[config.mk]
export PLATFORM = ihp-sg13g2
export DESIGN_NAME = vga_ctrl_flat
export DESIGN_NICKNAME = d
export VERILOG_FILES = /design/src/rtl/vga_pkg.sv /design/src/rtl/vga_ctrl_if.sv /design/src/rtl/vga_ctrl_light.sv /design/src/rtl/vga_ctrl.sv /design/src/flat_wrapper.sv
export SDC_FILE = /design/constraint.sdc
export NUM_CORES = 1
export LEC_CHECK = 0
export CORE_MARGIN = 22
export CORE_UTILIZATION = 65
export DETAILED_ROUTE_END_ITERATION = 6
export DONT_BUFFER_PORTS = 1
export PLACE_DENSITY = 0.92
export SLEW_MARGIN = 20
export SYNTH_ARGS = -nofsm -noshare
export SYNTH_HDL_FRONTEND = slang
export SYNTH_SLANG_ARGS = --single-unit
[constraint.sdc]
create_clock -name pclk -period 2.4 [get_ports pclk]
set_input_delay 0.48 -clock pclk [delete_from_list [all_inputs] [get_ports pclk]]
set_output_delay 0.48 -clock pclk [all_outputs]
set_load 0.02 [all_outputs]
[src/rtl/vga_pkg.sv]
// Shared 640x480@60 timing constants and pixel type for vga_ctrl.
// Optional running light period is used only when LIGHT_EN is defined.
package vga_pkg;

  localparam int ACT_W        = 640;
  localparam int ACT_H        = 480;

  localparam int H_SYNC       = 96;
  localparam int H_ACT_START  = 144;
  localparam int H_ACT_END    = H_ACT_START + ACT_W;
  localparam int H_TOTAL      = 800;

  localparam int V_SYNC       = 2;
  localparam int V_ACT_START  = 35;
  localparam int V_ACT_END    = V_ACT_START + ACT_H;
  localparam int V_TOTAL      = 525;

  localparam int LIGHT_PERIOD = 5000000;

  typedef struct packed {
    logic [7:0] r;
    logic [7:0] g;
    logic [7:0] b;
  } rgb_t;

endpackage

[src/rtl/vga_ctrl_if.sv]
// Frame-memory / DAC side bundle of vga_ctrl: pixel address out,
// pixel data in, sync/blank and gated RGB out.
interface vga_ctrl_if;

  logic [23:0] vga_data;
  logic [9:0]  h_addr;
  logic [9:0]  v_addr;
  logic        hsync;
  logic        vsync;
  logic        valid;
  logic [7:0]  vga_r;
  logic [7:0]  vga_g;
  logic [7:0]  vga_b;

  modport master (
    input  vga_data,
    output h_addr, v_addr,
    output hsync, vsync, valid,
    output vga_r, vga_g, vga_b
  );

  modport slave (
    output vga_data,
    input  h_addr, v_addr,
    input  hsync, vsync, valid,
    input  vga_r, vga_g, vga_b
  );

endinterface

[src/rtl/vga_ctrl_light.sv]
// Running-light LED driver (built only with LIGHT_EN): one-hot led
// rotates left every PERIOD clocks. Ports: clk, reset (async low), led.
`ifdef LIGHT_EN
module light
  import vga_pkg::*;
#(
  parameter int PERIOD = LIGHT_PERIOD
) (
  input  logic        clk,
  input  logic        reset,
  output logic [15:0] led
);

  localparam int CW = (PERIOD > 1) ? $clog2(PERIOD) : 1;
  localparam logic [CW-1:0] LAST = CW'(PERIOD - 1);

  logic [CW-1:0] cnt;

  always_ff @(posedge clk or negedge reset) begin
    if (!reset) begin
      cnt <= '0;
      led <= 16'h0001;
    end else if (cnt == LAST) begin
      cnt <= '0;
      led <= {led[14:0], led[15]};
    end else begin
      cnt <= cnt + CW'(1);
    end
  end

endmodule
`endif

[src/rtl/vga_ctrl.sv]
// VGA timing generator: pclk, reset (async low), vga (ctrl_if master),
// and led[15:0] plus the light sub-block when LIGHT_EN is defined.
module vga_ctrl
  import vga_pkg::*;
#(
  parameter int HS_LEN = H_SYNC,
  parameter int HA_BEG = H_ACT_START,
  parameter int HA_END = H_ACT_END,
  parameter int H_TOT  = H_TOTAL,
  parameter int VS_LEN = V_SYNC,
  parameter int VA_BEG = V_ACT_START,
  parameter int VA_END = V_ACT_END,
  parameter int V_TOT  = V_TOTAL
`ifdef LIGHT_EN
  ,
  parameter int L_PER  = LIGHT_PERIOD
`endif
) (
  input  logic        pclk,
  input  logic        reset,
  vga_ctrl_if.master  vga
`ifdef LIGHT_EN
  ,
  output logic [15:0] led
`endif
);

  localparam logic [9:0] HS  = 10'(HS_LEN);
  localparam logic [9:0] HB  = 10'(HA_BEG);
  localparam logic [9:0] HE  = 10'(HA_END);
  localparam logic [9:0] HT1 = 10'(H_TOT - 1);
  localparam logic [9:0] VS  = 10'(VS_LEN);
  localparam logic [9:0] VB  = 10'(VA_BEG);
  localparam logic [9:0] VE  = 10'(VA_END);
  localparam logic [9:0] VT1 = 10'(V_TOT - 1);

  logic [9:0] h_cnt;
  logic [9:0] v_cnt;
  logic       h_act;
  logic       v_act;
  logic       act;
  rgb_t       px;

  always_ff @(posedge pclk or negedge reset) begin
    if (!reset) begin
      h_cnt <= '0;
      v_cnt <= '0;
    end else if (h_cnt == HT1) begin
      h_cnt <= '0;
      v_cnt <= (v_cnt == VT1) ? '0 : v_cnt + 10'd1;
    end else begin
      h_cnt <= h_cnt + 10'd1;
    end
  end

  // Pure decode of the counters: reset holds both at 0, which
  // already yields low syncs, blanking and zero addresses.
  assign h_act = (h_cnt >= HB) && (h_cnt < HE);
  assign v_act = (v_cnt >= VB) && (v_cnt < VE);
  assign act   = h_act && v_act;

  assign vga.hsync  = (h_cnt >= HS);
  assign vga.vsync  = (v_cnt >= VS);
  assign vga.valid  = act;
  assign vga.h_addr = h_act ? h_cnt - HB : '0;
  assign vga.v_addr = v_act ? v_cnt - VB : '0;

  assign px = act ? rgb_t'(vga.vga_data) : '0;

  assign vga.vga_r = px.r;
  assign vga.vga_g = px.g;
  assign vga.vga_b = px.b;

`ifdef LIGHT_EN
  light #(
    .PERIOD (L_PER)
  ) u_light (
    .clk   (pclk),
    .reset (reset),
    .led   (led)
  );
`endif

endmodule

[src/flat_wrapper.sv]
// flat-port wrapper written by rule: the top's interface ports become plain ports
module vga_ctrl_flat import vga_pkg::*;
#(
  parameter int HS_LEN = H_SYNC,
  parameter int HA_BEG = H_ACT_START,
  parameter int HA_END = H_ACT_END,
  parameter int H_TOT  = H_TOTAL,
  parameter int VS_LEN = V_SYNC,
  parameter int VA_BEG = V_ACT_START,
  parameter int VA_END = V_ACT_END,
  parameter int V_TOT  = V_TOTAL

)
  (pclk, reset, vga_vga_data, vga_h_addr, vga_v_addr, vga_hsync, vga_vsync, vga_valid, vga_vga_r, vga_vga_g, vga_vga_b);
  vga_ctrl_if vga_i ();
  input  logic pclk;
  input  logic reset;
  input wire logic [$bits(vga_i.vga_data)-1:0] vga_vga_data;
  output wire logic [$bits(vga_i.h_addr)-1:0] vga_h_addr;
  output wire logic [$bits(vga_i.v_addr)-1:0] vga_v_addr;
  output wire logic [$bits(vga_i.hsync)-1:0] vga_hsync;
  output wire logic [$bits(vga_i.vsync)-1:0] vga_vsync;
  output wire logic [$bits(vga_i.valid)-1:0] vga_valid;
  output wire logic [$bits(vga_i.vga_r)-1:0] vga_vga_r;
  output wire logic [$bits(vga_i.vga_g)-1:0] vga_vga_g;
  output wire logic [$bits(vga_i.vga_b)-1:0] vga_vga_b;
  assign vga_i.vga_data = vga_vga_data;
  assign vga_h_addr = vga_i.h_addr;
  assign vga_v_addr = vga_i.v_addr;
  assign vga_hsync = vga_i.hsync;
  assign vga_vsync = vga_i.vsync;
  assign vga_valid = vga_i.valid;
  assign vga_vga_r = vga_i.vga_r;
  assign vga_vga_g = vga_i.vga_g;
  assign vga_vga_b = vga_i.vga_b;
  vga_ctrl #(.HS_LEN(HS_LEN), .HA_BEG(HA_BEG), .HA_END(HA_END), .H_TOT(H_TOT), .VS_LEN(VS_LEN), .VA_BEG(VA_BEG), .VA_END(VA_END), .V_TOT(V_TOT)) u_core (.pclk(pclk), .reset(reset), .vga(vga_i));
endmodule
==> out/results.txt, run 1 <==
Syn Inst Count: 239
DRT antenna net count: 0
DP Worst Slack: 0.467 ns
CTS tree: built
Post-DP Area: 3170 µm²
final instance area: 3250 µm²
post-route minimum period: 2.13 ns
WL final: 6780 µm
setup TNS: 0 ns
initial antenna violation count: 0
worst-skew pair later-pin latency: 0.19 ns
ANT cells: 0
#FFs+latches synth: 20
Worst Path Arrival: 1.65 ns
total CTS buffers: 5
Final Hold Viols: 0
pin count of the biggest net entering global routing: 21
grt ovf: 0
core footprint: 4900 µm²
1st-pass router iterations: 4
reg2reg setup slack: 1.12 ns
Starting Density: 69.6%
maximum clock rate: 469 MHz
DIE HEIGHT: 116 µm
worst vdd ir: 0.998 mV
Hold Crit Class: reg2reg
Setup Skew: 0.00463 ns
CP Class: reg2out
Resize count post-CTS: 0
Least-Margin Pin Slew: 0.345 ns
total number of vias: 1573
H-tree depth: 2
pins over their fanout limit: 0
pwr/cell area: 185 nW/µm²
DR vias/cell: 6.42
wire length per cell: 27.7 µm
global route hottest layer: Metal2
share of cells above drive strength 1: 14.3%
Detailed Route Iter0 Violations: 97
top fanout value on the critical path: 8
die area: 13600 µm²
FP Rows: 18
Startpoint Class: flip-flop
Yosys warnings: 1
outcome: completed
grt Metal3 use: 10.1%
Clock transition at path regs: 0.04 ns
first-pass GRT wire length: 10400 µm
Synth Net Count: 265
clk buf depth: 2
final cycle utilization of the critical path: 88.8%
most common cell after layout, fill and taps aside: inv_1
# setup viols final: 0
Seq/Total Area, Yosys: 28.7%
Final Max Tran Viols: 0
IO Pins: 73
Metal4 Resource Use GR: 0%
Mapped Area: 3410 µm²
dpl hpwl: 5520 µm
area leader, netlist: dfrbpq_1
global routing usage on Metal2: 18.2%
max-cap violations: 0
fin nets: 273
Filler cells: 255
DRC Markers: 0
# port buffers: 0
hold_ws: 0.304 ns
CTS sink cnt: 20
Hold Buf Count CTS: 0
Area Overhead vs Synth: -4.79%
Area contributors post-synth: dfrbpq_1, nor3_2, buf_8, xnor2_1, inv_1
CP required: 1.92 ns
CP Capture Type: primary output
Lkg Pwr: 116 nW
clock root buffer master: buf_4
Most used DFF post-synth: dfrbpq_1
top-area cell type share of the netlist area: 28.7%
Yosys cell types: 34
multi-input logic area: 1840 µm²
total placed cells including tap cells: 240
Finished Layout Cells: 245
tap cells: 0
average size of a mapped cell: 14.3 µm²
sequential cell area: 980 µm²
RD Place Congestion: 0.613
GRT Util Overall: 6.81%
die width: 116 µm
RSZ-0062 raised after global routing: no
commonest cells after routing, fill and taps aside: inv_1, buf_1, nor3_2, dfrbpq_1
Final WS setup: 0.269 ns
number of global-route vias before repair: 1515
setup bufs post-CTS: 0
Slew HR: 86.3%
-- report_power, final --
part           switching [mW]  internal [mW]  total [mW]
Clock                  0.0718         0.0765       0.148
Combinational         0.00569        0.00168     0.00739
Sequential                  0          0.444       0.444
Total                  0.0775          0.522       0.599
-- cells by family (layout without fill, tap and decap cells) --
| logic type | Yosys count | after routing | share of synthesized area [%] |
|---|---|---|---|
| compound gates | 31 | 31 | 8.99 |
| simple gates | 116 | 116 | 38.2 |
| buf+inv | 55 | 61 | 17.1 |
| flops | 20 | 20 | 28.7 |
| xor+xnor | 16 | 16 | 6.81 |
| other cells | 1 | 1 | 0.213 |
-- through the flow --
stage / power (mW) / util (%)
global route: 0.615 / 66.3
finish: 0.599 / 66.3
CTS: 0.604 / 66.3
floorplan: 0.455 / -
global placement: 0.455 / 64.8
detailed placement: 0.456 / 64.8
-- cell type report --
cell class              count  area share (%)
flip-flops and latches     20            30.2
multi-input cells         163            56.7
tie cells                   1           0.224
clock buffers               5            2.24
repair buffers             23            5.14
inverters                  33            5.53
-- critical path, cell delays in order (launching register included) --
cell,delay (ns)
dfrbpq_1,0.26
and2_2,0.16
nor4_2,0.18
a22oi_1,0.25
buf_1,0.19
buf_1,0.21
nor3_2,0.21
-- worst paths after layout --
path / to / startpoint / depth (start not counted)
worst min-delay path: u_core.h_cnt[3]$_DFF_PN0_ / u_core.h_cnt[3]$_DFF_PN0_ / 1
worst max-delay path: vga_vga_r[2] / u_core.v_cnt[1]$_DFFE_PN0P_ / 6
worst max register to register: u_core.v_cnt[7]$_DFFE_PN0P_ / u_core.v_cnt[3]$_DFFE_PN0P_ / 5
worst min register to register: u_core.h_cnt[3]$_DFF_PN0_ / u_core.h_cnt[3]$_DFF_PN0_ / 1
max in group asynchronous: u_core.h_cnt[1]$_DFF_PN0_ / reset / 0
min in group asynchronous: u_core.v_cnt[0]$_DFFE_PN0P_ / reset / 0
-- sequential cells by signal, indices dropped and copies added, names as in the netlist --
register      cells
u_core.v_cnt     10
u_core.h_cnt     10
-- synth_stat cells (3+ instances only) --
cell type,n
inv_1,33
dfrbpq_1,20
nand3_1,11
o21ai_1,13
buf_4,6
or4_1,3
a21oi_1,11
xnor2_1,14
nand2_1,11
nor2_1,14
nor4_2,4
and3_1,3
nand2b_1,5
a21o_1,3
nor3_2,22
nand3b_1,4
nand4_1,9
buf_8,12
and2_1,10
nor3_1,10
-- layer usage --
metal	up-vias	wire, µm
Metal3	28	2990
Metal5	-	0
Metal4	0	129
Metal2	720	3670
Metal1	825	-
Note: power is estimated with default switching activity, not from simulation.
==> inputs of run 2 (changes only) <==
--- a/config.mk
+++ b/config.mk
@@ -5,11 +5,12 @@
 export SDC_FILE = /design/constraint.sdc
 export NUM_CORES = 1
 export LEC_CHECK = 0
+export CORE_ASPECT_RATIO = 1.5
 export CORE_MARGIN = 22
-export CORE_UTILIZATION = 65
+export CORE_UTILIZATION = 45
 export DETAILED_ROUTE_END_ITERATION = 6
 export DONT_BUFFER_PORTS = 1
-export PLACE_DENSITY = 0.92
+export PLACE_DENSITY = 0.69
 export SLEW_MARGIN = 20
 export SYNTH_ARGS = -nofsm -noshare
 export SYNTH_HDL_FRONTEND = slang
==> out/results.txt, run 2 (synthesis gave the netlist of run 1 again) <==
grt ovf: 0 (unchanged)
RSZ-0062 raised after global routing: no
die area: 17300 µm² (+28%)
CP Class: reg2out
max-cap violations: 0 (unchanged)
setup bufs post-CTS: 0 (unchanged)
die width: 115 µm (-1.2%)
Post-DP Area: 3190 µm² (+0.40%)
share of cells above drive strength 1: 15.4% (+1.2 points)
clock root buffer master: buf_4
CTS tree: built
critical path, cell by cell: and2_2 -> nor4_2 -> a22oi_1 -> buf_2 -> buf_2 -> nor3_2
Starting Density: 45.7% (-24 points)
max incr delay on CP: 0.26 ns (about the same)
first-pass GRT wire length: 10100 µm (-2.7%)
clk buf depth: 2 (unchanged)
Startpoint Class: flip-flop
fin nets: 274 (+0.37%)
IO Pins: 73 (unchanged)
Slew HR: 87.1% (+0.87 points)
RD Place Congestion: 0.572 (-6.7%)
number of global-route vias before repair: 1438 (-5.1%)
DRT antenna net count: 0 (unchanged)
GRT Util Overall: 5.52% (-1.3 points)
most common cell after layout, fill and taps aside: inv_1
reg2reg setup slack: 1.14 ns (+0.02 ns)
Reg-to-Reg End: u_core.v_cnt[7]$_DFFE_PN0P_
Worst Path Arrival: 1.56 ns (-0.09 ns)
Least-Margin Pin Slew: 0.323 ns (-0.0219 ns)
CP Capture Type: primary output
Final Hold Viols: 0 (unchanged)
worst-skew pair later-pin latency: 0.19 ns (about the same)
# setup viols final: 0 (unchanged)
Hold Crit Class: reg2reg
setup TNS: 0 ns (unchanged)
1st-pass router iterations: 4 (unchanged)
final instance area: 3260 µm² (+0.39%)
Resize count post-CTS: 0 (unchanged)
leading registers by flop count: u_core.h_cnt: 10 flops, u_core.v_cnt: 10 flops
pin count of the biggest net entering global routing: 21 (unchanged)
crit path max-delay cell type: a22oi_1
outcome: completed
H-tree depth: 2 (unchanged)
commonest cells after routing, fill and taps aside: inv_1, nor3_2, buf_1, dfrbpq_1
worst hold path endpoint: u_core.h_cnt[3]$_DFF_PN0_
top fanout value on the critical path: 8 (unchanged)
CP required: 1.92 ns (about the same)
Area Overhead vs Synth: -4.42%
ANT cells: 0 (unchanged)
hold depth: 1 (unchanged)
WL final: 6850 µm (+1.0%)
Hold Buf Count CTS: 0 (unchanged)
core footprint: 7470 µm² (+52%)
maximum clock rate: 491 MHz (+4.7%)
# port buffers: 0 (unchanged)
pins over their fanout limit: 0 (unchanged)
DR vias/cell: 6.50 (+1.2%)
reg2reg path depth: 5 (unchanged)
Detailed Route Iter0 Violations: 77 (-21%)
Lkg Pwr: 269 nW (+130%)
initial antenna violation count: 0 (unchanged)
wire length per cell: 27.9 µm (+0.59%)
worst vdd ir: 1.76 mV (+76%)
Filler cells: 493 (+93%)
tap cells: 0 (unchanged)
DIE HEIGHT: 151 µm (+29%)
total CTS buffers: 5 (unchanged)
FP Rows: 28 (+10)
dpl hpwl: 5680 µm (+2.8%)
hold_ws: 0.297 ns (-0.00721 ns)
final cycle utilization of the critical path: 84.8% (-4.0 points)
pwr/cell area: 184 nW/µm² (-0.28%)
post-route minimum period: 2.04 ns (-0.0956 ns)
Setup Skew: 0.00701 ns (+0.00237 ns)
Final Max Tran Viols: 0 (unchanged)
most frequent CP cell: buf_2
post-layout util: 43.6% (-23 points)
FF-to-FF Start: u_core.v_cnt[3]$_DFFE_PN0P_
total number of vias: 1598 (+1.6%)
CTS sink cnt: 20 (unchanged)
Hold Path Origin: u_core.h_cnt[3]$_DFF_PN0_
DRC Markers: 0 (unchanged)
Clock transition at path regs: 0.04 ns (about the same)
[run 2: cell count changes in the layout (fill, tap and decap cells not counted), sizes merged]
cell,before,now
buf,28,29
[run 2: through the flow]
step	std cells	setup slack (ns)	power, mW
after floorplan	239	0.949	0.455
after global placement	241	0.596	0.455
after detailed placement	241	0.545	0.456
after CTS	246	0.338	0.602
after global routing	246	0.191	0.613
final	246	0.364	0.600
[run 2: how the worst max path moves through the flow]
stage | startpoint | to | slack, ns | cells after the start
after CTS | u_core.v_cnt[1]$_DFFE_PN0P_ | vga_vga_r[5] | 0.34 | 6
after global routing | u_core.v_cnt[2]$_DFFE_PN0P_ | vga_vga_g[5] | 0.19 | 7
after floorplan | u_core.v_cnt[1]$_DFFE_PN0P_ | vga_v_addr[3] | 0.95 | 6
after global placement | u_core.v_cnt[1]$_DFFE_PN0P_ | vga_vga_g[5] | 0.60 | 6
final | u_core.v_cnt[1]$_DFFE_PN0P_ | vga_vga_r[5] | 0.36 | 6
after detailed placement | u_core.v_cnt[1]$_DFFE_PN0P_ | vga_vga_g[5] | 0.55 | 6
[run 2: area by class of cell]
class	count	area, µm²	share of cell area, %
tie	1	7.26	0.223
clock buffer	5	72.6	2.23
multi-input combinational	163	1840	56.5
timing repair buffer	24	180	5.51
inverter	33	180	5.51
sequential	20	980	30.1
[run 2: metal layers]
layer / up-vias / wire length, µm / global-route usage, %
Metal1: 827 / - / -
Metal2: 740 / 4020 / 16.1
Metal3: 31 / 2680 / 7.08
Metal4: 0 / 143 / 0
Metal5: - / 0 / 0
[run 2: worst max-delay path: cells and delay by family, from the launching register on]
family	cells	cell delay, ns
buffers and inverters	2	0.36
AND/OR/NAND/NOR	3	0.51
flip-flops	1	0.24
AO/OA/AOI/OAI	1	0.26
[run 2: power by group]
part / total, mW / switching (mW) / internal [mW]
logic: 0.00706 / 0.00536 / 0.00167
clock network: 0.149 / 0.0727 / 0.0766
registers: 0.444 / 0 / 0.444
total: 0.600 / 0.0781 / 0.522
==> inputs of run 3 (changes only) <==
==> constraint.sdc (replaced) <==
create_clock -name pclk -period 2 [get_ports pclk]
set_input_delay 0.4 -clock pclk [delete_from_list [all_inputs] [get_ports pclk]]
set_output_delay 0.4 -clock pclk [all_outputs]
set_load 0.02 [all_outputs]
==> out/results.txt, run 3 (synthesis gave the netlist of run 1 again) <==
worst-skew pair later-pin latency: 0.19 ns (about the same)
dpl hpwl: 5780 µm (+1.8%)
pin count of the biggest net entering global routing: 21 (unchanged)
Lkg Pwr: 270 nW (+0.36%)
global route hottest layer: Metal2
Metal4 Resource Use GR: 0% (unchanged)
grt Metal3 use: 7.71% (+0.62 points)
Hold Crit Class: in2async
H-tree depth: 2 (unchanged)
outcome: completed
ANT cells: 0 (unchanged)
DIE HEIGHT: 151 µm (unchanged)
global routing usage on Metal2: 16.9% (+0.77 points)
total CTS buffers: 5 (unchanged)
worst vdd ir: 1.71 mV (-2.8%)
Startpoint Class: flip-flop
DRT antenna net count: 0 (unchanged)
Starting Density: 45.7% (unchanged)
Setup Skew: 0.00746 ns (+0.000450 ns)
first-pass GRT wire length: 10700 µm (+5.3%)
RD Place Congestion: 0.580 (+1.5%)
die width: 115 µm (unchanged)
# setup viols final: 0 (unchanged)
DR vias/cell: 6.52 (+0.40%)
Worst Path Arrival: 1.43 ns (-0.13 ns)
share of cells above drive strength 1: 16.7% (+1.3 points)
pwr/cell area: 218 nW/µm² (+18%)
CTS sink cnt: 20 (unchanged)
IO Pins: 73 (unchanged)
CP Class: reg2out
Post-DP Area: 3230 µm² (+1.4%)
max-cap violations: 0 (unchanged)
CTS tree: built
Detailed Route Iter0 Violations: 85 (+10%)
# port buffers: 0 (unchanged)
grt ovf: 0 (unchanged)
number of global-route vias before repair: 1587 (+10%)
setup TNS: 0 ns (unchanged)
wire length per cell: 28.3 µm (+1.4%)
1st-pass router iterations: 4 (unchanged)
RSZ-0062 raised after global routing: no
core footprint: 7470 µm² (unchanged)
GRT Util Overall: 5.87% (+0.34 points)
CP Capture Type: primary output
FP Rows: 28 (unchanged)
total power: 0.719 mW (+20%)
DRC Markers: 0 (unchanged)
die area: 17300 µm² (unchanged)
Slew HR: 86.8% (-0.30 points)
CP required: 1.60 ns (-0.32 ns)
leading registers by flop count: u_core.h_cnt: 10 flops, u_core.v_cnt: 10 flops
setup bufs post-CTS: 0 (unchanged)
tap cells: 0 (unchanged)
fin nets: 279 (+1.8%)
reg2reg path depth: 5 (unchanged)
Final Hold Viols: 0 (unchanged)
top fanout value on the critical path: 7 (-1)
final instance area: 3300 µm² (+1.3%)
WL final: 7090 µm (+3.5%)
total number of vias: 1637 (+2.4%)
pins over their fanout limit: 0 (unchanged)
most common cell after layout, fill and taps aside: inv_1
final cycle utilization of the critical path: 91.4%
clk buf depth: 2 (unchanged)
Area Overhead vs Synth: -3.14%
maximum clock rate: 547 MHz
Clock transition at path regs: 0.04 ns (about the same)
commonest cells after routing, fill and taps aside: inv_1, nor3_2, buf_1, dfrbpq_1
clock root buffer master: buf_4
Final Max Tran Viols: 0 (unchanged)
initial antenna violation count: 0 (unchanged)
Least-Margin Pin Slew: 0.330 ns (+0.00745 ns)
post-route minimum period: 1.83 ns
[run 3: changes by cell type in the layout (fill, tap and decap cells not counted), sizes merged]
cell  change
buf       +5
[run 3: routing by layer]
layer	wire, µm	share of wire [%]
Metal2	4140	58
Metal3	2700	38
Metal4	222	3.1
Metal5	24	0.34
[run 3: timing repair]
action | 4_1_cts | 5_1_grt
resized for setup | 0 | 0
endpoints found under the setup margin | 0 | 1
hold buffers | 0 | 0
[run 3: worst paths after layout]
| check | from | slack, ns | to |
|---|---|---|---|
| max | u_core.v_cnt[1]$_DFFE_PN0P_ | 0.17 | vga_vga_g[0] |
| min | reset | 0.30 | u_core.h_cnt[2]$_DFF_PN0_ |
| min reg2reg | u_core.h_cnt[3]$_DFF_PN0_ | 0.30 | u_core.h_cnt[3]$_DFF_PN0_ |
| max reg2reg | u_core.v_cnt[3]$_DFFE_PN0P_ | 0.73 | u_core.v_cnt[7]$_DFFE_PN0P_ |
| max in group asynchronous | reset | 1.67 | u_core.v_cnt[1]$_DFFE_PN0P_ |
| min in group pclk | u_core.h_cnt[3]$_DFF_PN0_ | 0.30 | u_core.h_cnt[3]$_DFF_PN0_ |
[run 3: metrics by stage]
step	setup WS, ns	cells	utilization, %	hold slack, ns
finish	0.171	251	44.2	0.299
global route	0.00578	251	44.2	0.291
CTS	0.135	251	44.2	0.300
detailed placement	0.346	246	43.2	0.289
global placement	0.413	246	43.2	0.281
floorplan	0.629	239	-	0.268
[run 3: power breakdown]
group,internal (mW),switching [mW],total [mW]
Combinational,0.00200,0.00631,0.00834
Clock,0.0918,0.0863,0.178
Sequential,0.532,0,0.532
[run 3: area by class of cell]
| type | instances | area (µm²) |
|---|---|---|
| Fill cell | 470 | 4170 |
| Multi-Input combinational cell | 163 | 1840 |
| Sequential cell | 20 | 980 |
| Timing Repair Buffer | 29 | 223 |
| Inverter | 33 | 180 |
| Clock buffer | 5 | 72.6 |
| Tie cell | 1 | 7.26 |
[run 3: critical path: stages (launching register included)]
cell and delay [ns]:
dfrbpq_1 0.24, and2_2 0.15, nor4_2 0.18, a22oi_1 0.25, buf_1 0.21, nor3_2 0.21
